$ cat src/rtl/swarm.sv
`default_nettype none
// ============================================================================
//  Module      : swarm (package)
//  Description : Tile-wide constants and shared types for the L2 request
//                arbiter: port count, address width, arbiter FSM encoding,
//                request payload struct and small arithmetic helpers.
//  Revision    : 1.0 - initial release
// ============================================================================
package swarm;

  localparam int L2_PORTS            = 4;
  localparam int ADDR_BITS           = 34;
  localparam int L2_ARB_ID_W         = 8;
  localparam int L2_ARB_LOG_N_MSHR   = 4;
  localparam int L2_ARB_MAX_INFLIGHT = 4;

  typedef enum logic [1:0] {
    L2_ARB_RUN   = 2'd0,
    L2_ARB_DRAIN = 2'd1,
    L2_ARB_IDLE  = 2'd2
  } l2_arb_state_t;

  // Request payload at the tile's default widths.
  typedef struct packed {
    logic [ADDR_BITS-1:0]   addr;
    logic [L2_ARB_ID_W-1:0] id;
    logic                   write;
  } l2_req_t;

  // Single-step modulo wrap: valid for v < 2*n.
  function automatic int unsigned l2_arb_wrap(input int unsigned v, input int unsigned n);
    return (v >= n) ? (v - n) : v;
  endfunction

  // 32-bit increment that sticks at all-ones.
  function automatic logic [31:0] l2_arb_sat_inc(input logic [31:0] v);
    return (v == 32'hFFFF_FFFF) ? v : (v + 32'd1);
  endfunction

endpackage
`default_nettype wire

$ cat src/rtl/rr_picker.sv
`default_nettype none
// ============================================================================
//  Module      : rr_picker
//  Description : Combinational round-robin search. Starting at ptr_i and
//                wrapping modulo N, returns the first set bit of eligible_i
//                as a one-hot grant and as an encoded index.
//  Ports       : eligible_i  [N]   candidate mask
//                ptr_i       [IW]  search start (must be < N)
//                grant_o     [N]   one-hot winner (zero if none)
//                idx_o       [IW]  encoded winner (zero if none)
//                found_o     [1]   any candidate eligible
//  Revision    : 1.0 - initial release
// ============================================================================
module rr_picker
  import swarm::*;
#(
  parameter int N  = 4,
  parameter int IW = 2
) (
  input  logic [N-1:0]  eligible_i,
  input  logic [IW-1:0] ptr_i,
  output logic [N-1:0]  grant_o,
  output logic [IW-1:0] idx_o,
  output logic          found_o
);

  logic [IW-1:0] w_pos;

  always_comb begin
    grant_o = '0;
    idx_o   = '0;
    found_o = 1'b0;
    w_pos   = '0;
    for (int k = 0; k < N; k++) begin
      w_pos = IW'(l2_arb_wrap(int'(ptr_i) + k, N));
      if (!found_o && eligible_i[w_pos]) begin
        grant_o[w_pos] = 1'b1;
        idx_o          = w_pos;
        found_o        = 1'b1;
      end
    end
  end

endmodule
`default_nettype wire

$ cat src/rtl/l2_req_arbiter.sv
`default_nettype none
// ============================================================================
//  Module      : l2_req_arbiter
//  Description : Round-robin arbiter sharing one L2 bank request pipeline
//                among N_PORTS requesters. One registered output stage,
//                a global MSHR credit pool, a per-port in-flight limit and
//                a drain sequence (RUN -> DRAIN -> IDLE) that blocks grants
//                until every outstanding request has retired.
//  Ports       : clk, rst                     clock, sync active-high reset
//                in_valid/in_ready [N]        per-port handshake
//                in_addr/in_id/in_write       per-port payload, packed
//                out_valid/out_ready          registered output handshake
//                out_addr/out_id/out_write    granted payload
//                out_port                     granted port index
//                resp_valid/resp_port         retirement, returns a credit
//                drain_req/drain_done         drain level request / status
//                credit_err                   sticky over-retirement flag
//                stat_sel/stat_rdata          statistics read (optional)
//  Options     : L2_ARB_STATS_EN adds per-port grant/conflict counters,
//                a credit-stall counter and the stat_sel/stat_rdata port.
//  Revision    : 1.0 - initial release
// ============================================================================
module l2_req_arbiter
  import swarm::*;
#(
  parameter int N_PORTS      = swarm::L2_PORTS,
  parameter int ADDR_W       = swarm::ADDR_BITS,
  parameter int ID_W         = swarm::L2_ARB_ID_W,
  parameter int LOG_N_MSHR   = swarm::L2_ARB_LOG_N_MSHR,
  parameter int MAX_INFLIGHT = swarm::L2_ARB_MAX_INFLIGHT,
  localparam int c_PORT_W    = (N_PORTS > 1) ? $clog2(N_PORTS) : 1
) (
  input  logic                      clk,
  input  logic                      rst,
  input  logic [N_PORTS-1:0]        in_valid,
  output logic [N_PORTS-1:0]        in_ready,
  input  logic [N_PORTS*ADDR_W-1:0] in_addr,
  input  logic [N_PORTS*ID_W-1:0]   in_id,
  input  logic [N_PORTS-1:0]        in_write,
  output logic                      out_valid,
  input  logic                      out_ready,
  output logic [ADDR_W-1:0]         out_addr,
  output logic [ID_W-1:0]           out_id,
  output logic                      out_write,
  output logic [c_PORT_W-1:0]       out_port,
  input  logic                      resp_valid,
  input  logic [c_PORT_W-1:0]       resp_port,
  input  logic                      drain_req,
  output logic                      drain_done,
`ifdef L2_ARB_STATS_EN
  input  logic [c_PORT_W:0]         stat_sel,
  output logic [31:0]               stat_rdata,
`endif
  output logic                      credit_err
);

  localparam int            c_CRED_W = LOG_N_MSHR + 1;
  localparam int            c_CNT_W  = $clog2(MAX_INFLIGHT + 1);
  localparam logic [c_CRED_W-1:0] c_FULL   = c_CRED_W'(1) << LOG_N_MSHR;
  localparam logic [c_CNT_W-1:0]  c_MAX_IF = c_CNT_W'(MAX_INFLIGHT);

  // ---------------------------------------------------------------- state
  logic [c_CRED_W-1:0] credits_q, credits_d;
  logic [c_CNT_W-1:0]  cnt_q [N_PORTS];
  logic [c_CNT_W-1:0]  cnt_d [N_PORTS];
  logic [c_PORT_W-1:0] ptr_q, ptr_d;
  l2_arb_state_t       state_q;
  logic                drain_done_q;
  logic                credit_err_q;

  logic                out_valid_q, out_valid_d;
  logic [ADDR_W-1:0]   out_addr_q;
  logic [ID_W-1:0]     out_id_q;
  logic                out_write_q;
  logic [c_PORT_W-1:0] out_port_q;

  // ---------------------------------------------------------------- wires
  logic [N_PORTS-1:0]  w_eligible;
  logic [N_PORTS-1:0]  w_pick_grant;
  logic [c_PORT_W-1:0] w_pick_idx;
  logic                w_pick_found;
  logic                w_load;
  logic                w_grant;
  logic                w_resp_hit;
  logic                w_resp_ok;
  logic                w_resp_bad;
  logic                w_quiesce_d;

  for (genvar i = 0; i < N_PORTS; i++) begin : g_elig
    assign w_eligible[i] = in_valid[i] && (cnt_q[i] < c_MAX_IF);
  end

  rr_picker #(
    .N  (N_PORTS),
    .IW (c_PORT_W)
  ) u_picker (
    .eligible_i (w_eligible),
    .ptr_i      (ptr_q),
    .grant_o    (w_pick_grant),
    .idx_o      (w_pick_idx),
    .found_o    (w_pick_found)
  );

  // The output stage can take a new request when it is empty or being
  // popped this cycle; the credit pool and the FSM gate it further.
  assign w_load   = (!out_valid_q || out_ready) && (credits_q != '0) &&
                    (state_q == L2_ARB_RUN);
  assign w_grant  = w_load && w_pick_found;
  assign in_ready = w_load ? w_pick_grant : '0;

  // A retirement only counts when the named port has something in flight;
  // otherwise it is flagged and ignored so the accounting stays sane.
  always_comb begin
    w_resp_hit = 1'b0;
    for (int i = 0; i < N_PORTS; i++) begin
      if (resp_port == c_PORT_W'(i) && cnt_q[i] != '0) begin
        w_resp_hit = 1'b1;
      end
    end
  end

  assign w_resp_ok  = resp_valid && w_resp_hit;
  assign w_resp_bad = resp_valid && !w_resp_hit;

  always_comb begin
    credits_d = credits_q;
    if (w_grant && !w_resp_ok) begin
      credits_d = credits_q - c_CRED_W'(1);
    end else if (w_resp_ok && !w_grant && credits_q != c_FULL) begin
      credits_d = credits_q + c_CRED_W'(1);
    end
  end

  always_comb begin
    for (int i = 0; i < N_PORTS; i++) begin
      cnt_d[i] = cnt_q[i];
      if (w_grant && w_pick_idx == c_PORT_W'(i) &&
          !(w_resp_ok && resp_port == c_PORT_W'(i))) begin
        cnt_d[i] = cnt_q[i] + c_CNT_W'(1);
      end else if (w_resp_ok && resp_port == c_PORT_W'(i) &&
                   !(w_grant && w_pick_idx == c_PORT_W'(i))) begin
        cnt_d[i] = cnt_q[i] - c_CNT_W'(1);
      end
    end
  end

  always_comb begin
    ptr_d = ptr_q;
    if (w_grant) begin
      ptr_d = (w_pick_idx == c_PORT_W'(N_PORTS - 1)) ? '0
                                                     : (w_pick_idx + c_PORT_W'(1));
    end
  end

  assign out_valid_d = w_grant || (out_valid_q && !out_ready);
  // Drain completes on the edge where the last credit comes home and the
  // output stage is (or becomes) empty, so drain_done rises next cycle.
  assign w_quiesce_d = !out_valid_d && (credits_d == c_FULL);

  // ------------------------------------------------------ datapath regs
  always_ff @(posedge clk) begin
    if (rst) begin
      credits_q    <= c_FULL;
      ptr_q        <= '0;
      credit_err_q <= 1'b0;
      out_valid_q  <= 1'b0;
      out_addr_q   <= '0;
      out_id_q     <= '0;
      out_write_q  <= 1'b0;
      out_port_q   <= '0;
      for (int i = 0; i < N_PORTS; i++) begin
        cnt_q[i] <= '0;
      end
    end else begin
      credits_q    <= credits_d;
      ptr_q        <= ptr_d;
      credit_err_q <= credit_err_q | w_resp_bad;
      out_valid_q  <= out_valid_d;
      for (int i = 0; i < N_PORTS; i++) begin
        cnt_q[i] <= cnt_d[i];
      end
      if (w_grant) begin
        out_addr_q  <= in_addr[int'(w_pick_idx)*ADDR_W +: ADDR_W];
        out_id_q    <= in_id[int'(w_pick_idx)*ID_W +: ID_W];
        out_write_q <= in_write[w_pick_idx];
        out_port_q  <= w_pick_idx;
      end
    end
  end

  // ------------------------------------------------------------ drain FSM
  always_ff @(posedge clk) begin
    if (rst) begin
      state_q      <= L2_ARB_RUN;
      drain_done_q <= 1'b0;
    end else begin
      case (state_q)
        L2_ARB_RUN: begin
          if (drain_req) begin
            state_q <= L2_ARB_DRAIN;
          end
        end
        L2_ARB_DRAIN: begin
          if (!drain_req) begin
            state_q <= L2_ARB_RUN;
          end else if (w_quiesce_d) begin
            state_q      <= L2_ARB_IDLE;
            drain_done_q <= 1'b1;
          end
        end
        L2_ARB_IDLE: begin
          if (!drain_req) begin
            state_q      <= L2_ARB_RUN;
            drain_done_q <= 1'b0;
          end
        end
        default: begin
          state_q      <= L2_ARB_RUN;
          drain_done_q <= 1'b0;
        end
      endcase
    end
  end

  assign out_valid  = out_valid_q;
  assign out_addr   = out_addr_q;
  assign out_id     = out_id_q;
  assign out_write  = out_write_q;
  assign out_port   = out_port_q;
  assign drain_done = drain_done_q;
  assign credit_err = credit_err_q;

`ifdef L2_ARB_STATS_EN
  // Read map: {0,i} = grants of port i, {1,i} = conflict cycles of port i;
  // select codes naming no port return the credit-stall counter.
  logic [31:0] st_grant_q [N_PORTS];
  logic [31:0] st_conf_q  [N_PORTS];
  logic [31:0] st_stall_q;
  logic [31:0] stat_rdata_q;
  logic [31:0] w_stat_mux;

  always_comb begin
    w_stat_mux = st_stall_q;
    for (int i = 0; i < N_PORTS; i++) begin
      if (stat_sel == {1'b0, c_PORT_W'(i)}) begin
        w_stat_mux = st_grant_q[i];
      end
      if (stat_sel == {1'b1, c_PORT_W'(i)}) begin
        w_stat_mux = st_conf_q[i];
      end
    end
  end

  always_ff @(posedge clk) begin
    if (rst) begin
      st_stall_q   <= '0;
      stat_rdata_q <= '0;
      for (int i = 0; i < N_PORTS; i++) begin
        st_grant_q[i] <= '0;
        st_conf_q[i]  <= '0;
      end
    end else begin
      stat_rdata_q <= w_stat_mux;
      if (credits_q == '0 && |in_valid) begin
        st_stall_q <= l2_arb_sat_inc(st_stall_q);
      end
      for (int i = 0; i < N_PORTS; i++) begin
        if (in_ready[i]) begin
          st_grant_q[i] <= l2_arb_sat_inc(st_grant_q[i]);
        end
        if (in_valid[i] && !in_ready[i]) begin
          st_conf_q[i] <= l2_arb_sat_inc(st_conf_q[i]);
        end
      end
    end
  end

  assign stat_rdata = stat_rdata_q;
`endif

endmodule
`default_nettype wire

$ cat config.mk
export PLATFORM = ihp-sg13g2
export DESIGN_NAME = l2_req_arbiter
export DESIGN_NICKNAME = d
export VERILOG_FILES = /design/src/rtl/swarm.sv /design/src/rtl/rr_picker.sv /design/src/rtl/l2_req_arbiter.sv
export SDC_FILE = /design/constraint.sdc
export NUM_CORES = 1
export LEC_CHECK = 0
export BUFFER_PORTS_ARGS = -buffer_cell sg13g2_buf_4
export CAP_MARGIN = 20
export CORE_MARGIN = 24
export CORE_UTILIZATION = 51
export DETAILED_ROUTE_END_ITERATION = 10
export GPL_ROUTABILITY_DRIVEN = 0
export GPL_TIMING_DRIVEN = 0
export PLACE_DENSITY = 0.93
export SLEW_MARGIN = 20
export SYNTH_ARGS = -nofsm -noshare
export SYNTH_HDL_FRONTEND = slang
export SYNTH_HIERARCHICAL = 1
export SYNTH_SLANG_ARGS = --single-unit
$ cat constraint.sdc
create_clock -name clk -period 5.2 [get_ports clk]
set_clock_uncertainty 0.05 [all_clocks]
set_input_delay 0.26 -clock clk [delete_from_list [all_inputs] [get_ports clk]]
set_output_delay 0.26 -clock clk [all_outputs]
set_load 0.1 [all_outputs]
==> results.json, run 1 <==
{
  "outcome": "finished with violations",
  "violations": "fanout limit",
  "fp.dieW_um": 176,
  "wl_um": 27100,
  "grt_pass1_wl_um": 39000,
  "cts_buffer_depth": 2,
  "root_buffer": "buf_4",
  "dp_hpwl_um": 23300,
  "cts_tree": "built",
  "critPathTopFamily": "buffers and inverters",
  "fin_hold_ws_ps": 88.6,
  "cap_viol_max_count": 0,
  "ys_types": 37,
  "antenna_cells": 0,
  "post-route-util_pct": 80.8,
  "crit_type": "reg2reg",
  "yosysWarnings": 4,
  "grt_overflow": 0,
  "track_usage_pct": 11.7,
  "ys_top_cells_by_area": "dfrbpq_1 (41%), mux4_1 (20%), nand2_1 (8.8%)",
  "syn_avg_cell_area_um2": 17.6,
  "cp_common_cell": "buf_1",
  "nNetsFinal": 1001,
  "drv_slew": 0,
  "tns_ps": 0,
  "finalPower_mw": 2.64,
  "die_y_um": 176,
  "drv_fanout": 1,
  "dieArea_um2": 30800,
  "critPathBufInv": 6,
  "leakagePower_nw": 318,
  "route.detailed.drc": 0,
  "ctsHtreeMaxLevel": 4,
  "crit_arrival_ps": 2650,
  "antenna_found_initial": 0,
  "slew_headroom_pct": 84.3,
  "placed_cell_area_um2": 12400,
  "drtIter0Drc": 324,
  "synth-seq-cells": 69,
  "synth_cells": 471,
  "firstDrtPassIters": 5,
  "cp-end-kind": "flop",
  "post-cts-setup-buffers": 0,
  "stdcell_area_um2": 12800,
  "reg2reg_from": "cnt_q[3][2]",
  "critPathMaxStageDelay_ps": 340,
  "crit_fanout": 8,
  "start_util_pct": 52.4,
  "crit_path_top_delay_cell": "buf_1",
  "holdCritPathClass": "in2reg",
  "synth.most_common_cell": "nand2_1",
  "hp-start": "resp_valid",
  "ir_worst_vdd_uv": 3180,
  "drive_gt1_share_pct": 32.8,
  "finalHoldViolations": 0,
  "grt_max_degree": 17,
  "rsz0062_at_grt": "false",
  "clk_pin_slew_ps": 40,
  "worst_pin_slew_ps": 393,
  "num-fill-cells": 568,
  "final_antenna_net_count": 0,
  "syn_area_um2": 8310,
  "yosysSeqAreaShare_pct": 40.7,
  "grt_pass1_vias": 4853,
  "max_freq_mhz": 401,
  "synth_common_cells": "nand2_1 (101), dfrbpq_1 (69), a21oi_1 (53)",
  "area_delta_synth_final_pct": 54.4,
  "wl_per_cell_um": 32.7,
  "worstSetupStartpoint": "cnt_q[3][2]",
  "vias_per_cell": 5.80,
  "ctsHoldBuffers": 0,
  "yosysTopAreaCellShare_pct": 40.7,
  "ios": 235,
  "finalCritPeriodShare_pct": 47.9,
  "required_ps": 5360,
  "fin_crit_ps": 2490,
  "synth_top_cell_by_area": "dfrbpq_1",
  "clk_latency_ps": 330,
  "rows": 33,
  "power_density_nw_per_um2": 206,
  "start_kind": "flop",
  "design.core.area_um2": 15900,
  "nWellTaps": 0,
  "crit_chain": "nor2b_1 > inv_1 > a221oi_1 > buf_1 > buf_2 > buf_1 > buf_2 > buf_1 > mux4_1 > nand2_1 > a21oi_1",
  "cts.repair.resized": 0,
  "route.vias.total": 4798,
  "cts_buffers": 17,
  "synthFlopType": "dfrbpq_1",
  "port_buffers": 232,
  "cts_sinks": 69,
  "setup_viol": 0
}
## placed cells by master, fill, tap and decap left out, drive strengths merged, types with 8 or more instances in the layout
cell,netlist,final
buf,38,315
inv,12,23
and2,8,8
nand2,101,101
tiehi,1,69
a21oi,53,53
o21ai,9,9
nor2,43,43
nor2b,18,18
mux4,43,43
xnor2,14,14
xor2,10,10
dfrbpq,69,69
## state kept, by name (all words and copies together), names as in the netlist
name / flops
state_q: 2
out_write: 1
out_id: 8
out_port: 2
out_addr: 34
credit_err: 1
cnt_q: 12
ptr_q: 2
drain_done: 1
credits_q: 5
out_valid: 1
## worst paths after layout
check	to	slack [ps]	depth (start not counted)
max reg2reg	out_addr[10]	2710	11
max	out_addr[10]	2710	11
min	credit_err	90	3
min reg2reg	out_addr[0]	250	2
## tightest hold or removal path: cells and delay by family
family | cells | cell delay (ps)
and+or+nand+nor | 1 | 40
AOI/OAI and AO/OA | 1 | 80
buffers and inverters | 1 | 60
## layer usage
metal,share of wire [%],routed length [um],vias to the layer above,GRT usage (%)
Metal1,-,-,2382,-
Metal3,40,10900,183,16.3
Metal4,4.8,1310,0,0.380
Metal2,55,14900,2233,32.2
Metal5,0,0,-,0
## where the power goes
group / switching [mW] / total (mW) / internal, mW
sequential: 0.0585 / 0.953 / 0.895
combinational: 0.741 / 1.29 / 0.552
clock: 0.156 / 0.394 / 0.238
## logic make-up after synthesis
family | share of synthesized area, %
buffers and inverters | 5.33
AO/OA/AOI/OAI | 8.95
flip-flops | 40.7
XOR/XNOR | 4.19
other | 0.0874
multiplexers | 21.3
AND/OR/NAND/NOR | 19.5
## through the flow
step           setup WS [ps]  cells
3_3_place_gp            3050    771
2_1_floorplan           3410    539
4_1_cts                 2750    827
5_1_grt                 2570    827
6_report                2710    827
3_5_place_dp            2610    799
## final cells by class
type                            instances  area [um2]  share of cell area [%]
Tie cell                               69         501                    3.90
Sequential cell                        69        3380                    26.4
Timing Repair Buffer                  260        3570                    27.8
Multi-Input combinational cell        351        4480                    34.9
Clock buffer                           17         392                    3.06
Buffer                                 38         377                    2.94
Clock inverter                         11        59.9                   0.467
Inverter                               12        65.3                   0.509
Note: power is estimated with default switching activity, not from simulation.
==> run 2, diff against run 1 <==
CORE_UTILIZATION = 45   (was 51)
PLACE_DENSITY = 0.87   (was 0.93)
clock period = 2.1 ns   (was 5.2 ns; I/O delays follow)
==> run 2 against run 1 <==
The flow still finishes with violations (fanout limit). Via count decreased by 4.7%. Die area increased by 9.6%. Maximum frequency increased by 26%. First-iteration DRC count decreased by 29%. Sequential power increased by 150%. Core utilization decreased by 9.0 points. Register-to-register slack got worse by 2600 ps. Total power increased by 150%. Sequential cell count unchanged. Clock power increased by 150%. Critical endpoint is now out_addr[6].
==> results.json, run 2 (synthesis gave the netlist of run 1 again) <==
{
  "outcome": "finished with violations",
  "violations": "fanout limit",
  "metal4_usage_pct": 0.440,
  "largest_register_ffs": 34,
  "drtIter0Drc": 231,
  "cap_viol_max_count": 0,
  "p_switching_mw": 2.33,
  "grt_max_degree": 17,
  "internal_power_mw": 4.19,
  "slew_headroom_pct": 84.2,
  "track_usage_pct": 10.1,
  "worst_pin_slew_ps": 397,
  "final_cell_mix": "buf_4 (241), nand2_1 (101), dfrbpq_1 (69), tiehi (69), a21oi_1 (53)",
  "rows": 35,
  "pwr-share-seq_pct": 36.2,
  "port_buffers": 232,
  "drv_slew": 0,
  "cts_buffer_depth": 2,
  "finalHoldViolations": 0,
  "setup_viol": 0,
  "dp_hpwl_um": 22300,
  "cts_tree": "built",
  "crit_arrival_ps": 2140,
  "grt_pass1_vias": 4805,
  "fin_hold_ws_ps": 12.1,
  "grtUsagemetal2_pct": 25.9,
  "crit_path_top_delay_cell": "mux4_1",
  "drv_fanout": 1,
  "cts_buffers": 17,
  "ctsHtreeMaxLevel": 4,
  "cp-end-kind": "flop",
  "wl_per_cell_um": 30.9,
  "nNetsFinal": 1003,
  "dieArea_um2": 33800,
  "grt_overflow": 0,
  "clk_pin_slew_ps": 30,
  "required_ps": 2260,
  "rsz0062_at_grt": "false",
  "crit_fanout": 8,
  "route.detailed.drc": 0,
  "area_delta_synth_final_pct": 55.4,
  "ff2ff_setup_slack_ps": 120,
  "finalPower_mw": 6.52,
  "swShare_pct": 35.8,
  "cp_common_cell": "a21oi_1",
  "fin_crit_ps": 1980,
  "ios": 235,
  "grt_busiest_layer": "Metal2",
  "antenna_cells": 0,
  "critPathMaxStageDelay_ps": 270,
  "grtUsagemetal3_pct": 15.3,
  "crit_chain": "buf_8 > buf_1 > a21oi_1 > a21oi_1 > buf_2 > buf_2 > buf_1 > buf_4 > mux4_1 > nand2_1 > a21oi_1",
  "final_antenna_net_count": 0,
  "p_comb_share_pct": 48.9,
  "start_kind": "flop",
  "wl_um": 25600,
  "max_freq_mhz": 505,
  "route.vias.total": 4572,
  "grt_pass1_wl_um": 37200,
  "post-route-util_pct": 71.8,
  "num-fill-cells": 799,
  "clk_latency_ps": 330,
  "final_common_cell": "buf_4",
  "leakagePower_nw": 434,
  "root_buffer": "buf_4",
  "post-cts-setup-buffers": 0,
  "antenna_found_initial": 0,
  "vias_per_cell": 5.52,
  "clkPwrFrac_pct": 15.0,
  "holdCritPathClass": "in2reg",
  "ir_worst_vdd_uv": 5790,
  "fp.dieW_um": 184,
  "start_util_pct": 46.2,
  "nWellTaps": 0,
  "drive_gt1_share_pct": 34.3,
  "finalCritPeriodShare_pct": 94.4,
  "firstDrtPassIters": 5,
  "crit_type": "reg2reg",
  "die_y_um": 184,
  "design.core.area_um2": 18000,
  "power_density_nw_per_um2": 505,
  "cts_sinks": 69
}
run 2: cell count changes in the layout (fill, tap and decap cells not counted):
cell,before,now
buf_4,237,241
nor2b_2,1,5
nor2b_1,17,13
buf_1,50,41
buf_2,10,15
dlygate4sd3_1,0,2
run 2: timing repair:
action | CTS | global route
hold buffers | 2 | 0
hold endpoints to repair | 3 | 0
gates resized for setup | 8 | 9
endpoints found under the setup margin | 42 | 38
run 2: routing by layer:
metal,vias up,wire length (um)
Metal1,2383,-
Metal2,2045,13100
Metal3,144,11400
Metal4,0,1170
Metal5,-,0
run 2: path summary, 6_finish.rpt:
check	start	to	cells past startpoint
worst max-delay path	ptr_q[1]	out_addr[6]	11
worst min-delay path	rst	state_q[0]	4
worst max register to register	ptr_q[1]	out_addr[6]	11
worst min register to register	credit_err	credit_err	2
run 2: area by class of cell:
type                    instances  area, um2  share of cell area, %
multi-input cells             351       4490                   34.8
repair buffers                262       3640                   28.2
flip-flops and latches         69       3380                   26.2
tie cells                      69        501                   3.88
clock buffers                  17        392                   3.04
plain buffers                  38        377                   2.92
inverters                      12       65.3                  0.506
clock inverters                11       59.9                  0.464
run 2: worst max-delay path, delay by kind of cell (launching register included):
kind            cells  cell delay [ps]
compound gates      3              240
buf+inv             6             1000
flops               1              230
mux                 1              270
simple gates        1               50
run 2: power groups by stage:
stage | registers (mW) | clock network [mW] | logic [mW]
after floorplan | 3.12 | 0 | 1.50
after global placement | 2.35 | 0 | 3.02
after detailed placement | 2.37 | 0 | 3.15
after CTS | 2.36 | 0.988 | 3.17
after global routing | 2.38 | 1.05 | 3.36
final | 2.36 | 0.976 | 3.19
run 2: through the flow:
| stage | TNS (ps) | setup WS [ps] | area (um2) | std cells |
|---|---|---|---|---|
| final | 0 | 118 | 12900 | 829 |
| after global routing | 0 | 19.0 | 12900 | 829 |
| after CTS | 0 | 23.3 | 12900 | 829 |
| after detailed placement | -7200 | -370 | 12400 | 799 |
| after global placement | 0 | 135 | 12200 | 771 |
| after floorplan | 0 | 414 | 8800 | 539 |
==> run 3, diff against run 2 <==
CTS_CLUSTER_SIZE = 5   (was default)
PLACE_DENSITY = 0.79   (was 0.87)
==> run 3 against run 2 <==
The flow still finishes with violations (fanout limit). Largest power group unchanged. Highest routed layer unchanged. Sequential power barely moved. Setup slack got worse by 8.2 ps. Register-to-register slack about the same. Non-clock buffer count increased by 3. Via count rose by 0.87%. Clock power down 2%.
==> results.json, run 3 (synthesis gave the netlist of run 1 again) <==
{
  "grt_overflow": 0,
  "power_density_nw_per_um2": 504,
  "ff2ff_path_depth": 12,
  "ir_worst_vdd_uv": 6080,
  "root_buffer": "buf_4",
  "cp-end-kind": "flop",
  "nWellTaps": 0,
  "wl_per_cell_um": 31.5,
  "cts_buffer_depth": 2,
  "route.detailed.drc": 0,
  "tns_ps": 0,
  "outcome": "finished with violations",
  "leakagePower_nw": 433,
  "max_freq_mhz": 503,
  "drv_slew": 0,
  "cap_viol_max_count": 0,
  "clk_pin_slew_ps": 30,
  "placed_cell_area_um2": 12400,
  "antenna_cells": 0,
  "ios": 235,
  "rsz0062_at_grt": "true",
  "required_ps": 2250,
  "worstHoldPathCells": 4,
  "critPathMaxStageDelay_ps": 280,
  "area_delta_synth_final_pct": 55.6,
  "grt_pass1_vias": 4865,
  "cts_sinks": 69,
  "path_depth": 12,
  "dp_cells": 799,
  "cts_buffers": 17,
  "critPathTopFamily": "buffers and inverters",
  "holdCritPathClass": "in2reg",
  "final_common_cell": "buf_4",
  "ctsHtreeMaxLevel": 4,
  "crit_chain": "buf_8 > buf_1 > a21oi_1 > a221oi_1 > buf_1 > buf_2 > buf_4 > buf_2 > buf_4 > mux4_1 > nand2_1 > a21oi_1",
  "grt_max_degree": 17,
  "antenna_found_initial": 0,
  "dieArea_um2": 33800,
  "slew_headroom_pct": 85.4,
  "violations": "fanout limit",
  "track_usage_pct": 10.5,
  "layout.cells.non_filler": 832,
  "crit_fanout": 8,
  "start_util_pct": 46.2,
  "clk_latency_ps": 330,
  "cts_tree": "built",
  "critPathBufInv": 7,
  "finalHoldViolations": 0,
  "worstSetupStartpoint": "ptr_q[1]",
  "largest_register_ffs": 34,
  "dp_hpwl_um": 22900,
  "design.core.area_um2": 18000,
  "rows": 35,
  "reg2reg_from": "ptr_q[1]",
  "wl_um": 26200,
  "hp-start": "rst",
  "setup_viol": 0,
  "drive_gt1_share_pct": 34.1,
  "crit_path_top_delay_cell": "mux4_1",
  "firstDrtPassIters": 4,
  "die_y_um": 184,
  "route.vias.total": 4612,
  "finalCritPeriodShare_pct": 94.7,
  "crit_arrival_ps": 2140,
  "crit_type": "reg2reg",
  "num-fill-cells": 784,
  "stdcell_area_um2": 12900,
  "drtIter0Drc": 220,
  "nNetsFinal": 1006,
  "final_cell_mix": "buf_4 (241), nand2_1 (101), dfrbpq_1 (69), tiehi (69), a21oi_1 (53)",
  "port_buffers": 232,
  "finalPower_mw": 6.51,
  "fp.dieW_um": 184,
  "drv_fanout": 1,
  "worst_pin_slew_ps": 367,
  "start_kind": "flop",
  "grt_pass1_wl_um": 38400,
  "vias_per_cell": 5.54,
  "fin_crit_ps": 1990,
  "final_antenna_net_count": 0
}
## run 3: changes by cell type in the layout (fill, tap and decap cells not counted), sizes merged
cell,change
buf,+3
## run 3: per-stage QoR
stage	utilization [%]	setup slack (ps)	hold slack [ps]
finish	72.0	110	31.6
global route	72.0	-1.82	32.8
floorplan	-	414	175
CTS	71.7	31.5	11.5
global placement	67.7	96.5	224
detailed placement	68.8	-347	243
## run 3: final timing paths
kind,slack (ps),end
worst min register to register,250,credit_err
worst max-delay path,110,out_addr[10]
worst min-delay path,30,state_q[0]
worst max register to register,110,out_addr[10]
## run 3: where the power goes
part / internal, mW / total [mW] / switching, mW
Sequential: 2.22 / 2.35 / 0.138
Combinational: 1.38 / 3.20 / 1.81
Clock: 0.589 / 0.959 / 0.370
## run 3: routing by layer
metal   vias up  wire length (um)  GRT usage (%)
Metal2     2095             14900           28.8
Metal5        -                 0              0
Metal3      129             10400           14.5
Metal4        0               860          0.493
Metal1     2388                 -              -
## run 3: what timing repair did
item,4_1_cts,5_1_grt
hold buffers,2,0
gates resized for setup,8,9
setup buffers,0,3
pin swaps,0,0
endpoints found under the setup margin,35,28
hold endpoints to repair,2,0
## run 3: final cells by class
class                           count  area, um2  share of cell area [%]
Buffer                             38        379                    2.93
Clock buffer                       17        392                    3.03
Clock inverter                     11       59.9                   0.463
Inverter                           12       65.3                   0.505
Multi-Input combinational cell    351       4490                    34.7
Sequential cell                    69       3380                    26.1
Tie cell                           69        501                    3.87
Timing Repair Buffer              265       3660                    28.3
## run 3: worst reg2reg max path: cells and delay by family (launching register included)
| kind | cells | stage delay, ps |
|---|---|---|
| buffers and inverters | 7 | 1000 |
| multiplexers | 1 | 280 |
| AO/OA/AOI/OAI | 3 | 260 |
| flip-flops | 1 | 230 |
| AND/OR/NAND/NOR | 1 | 60 |
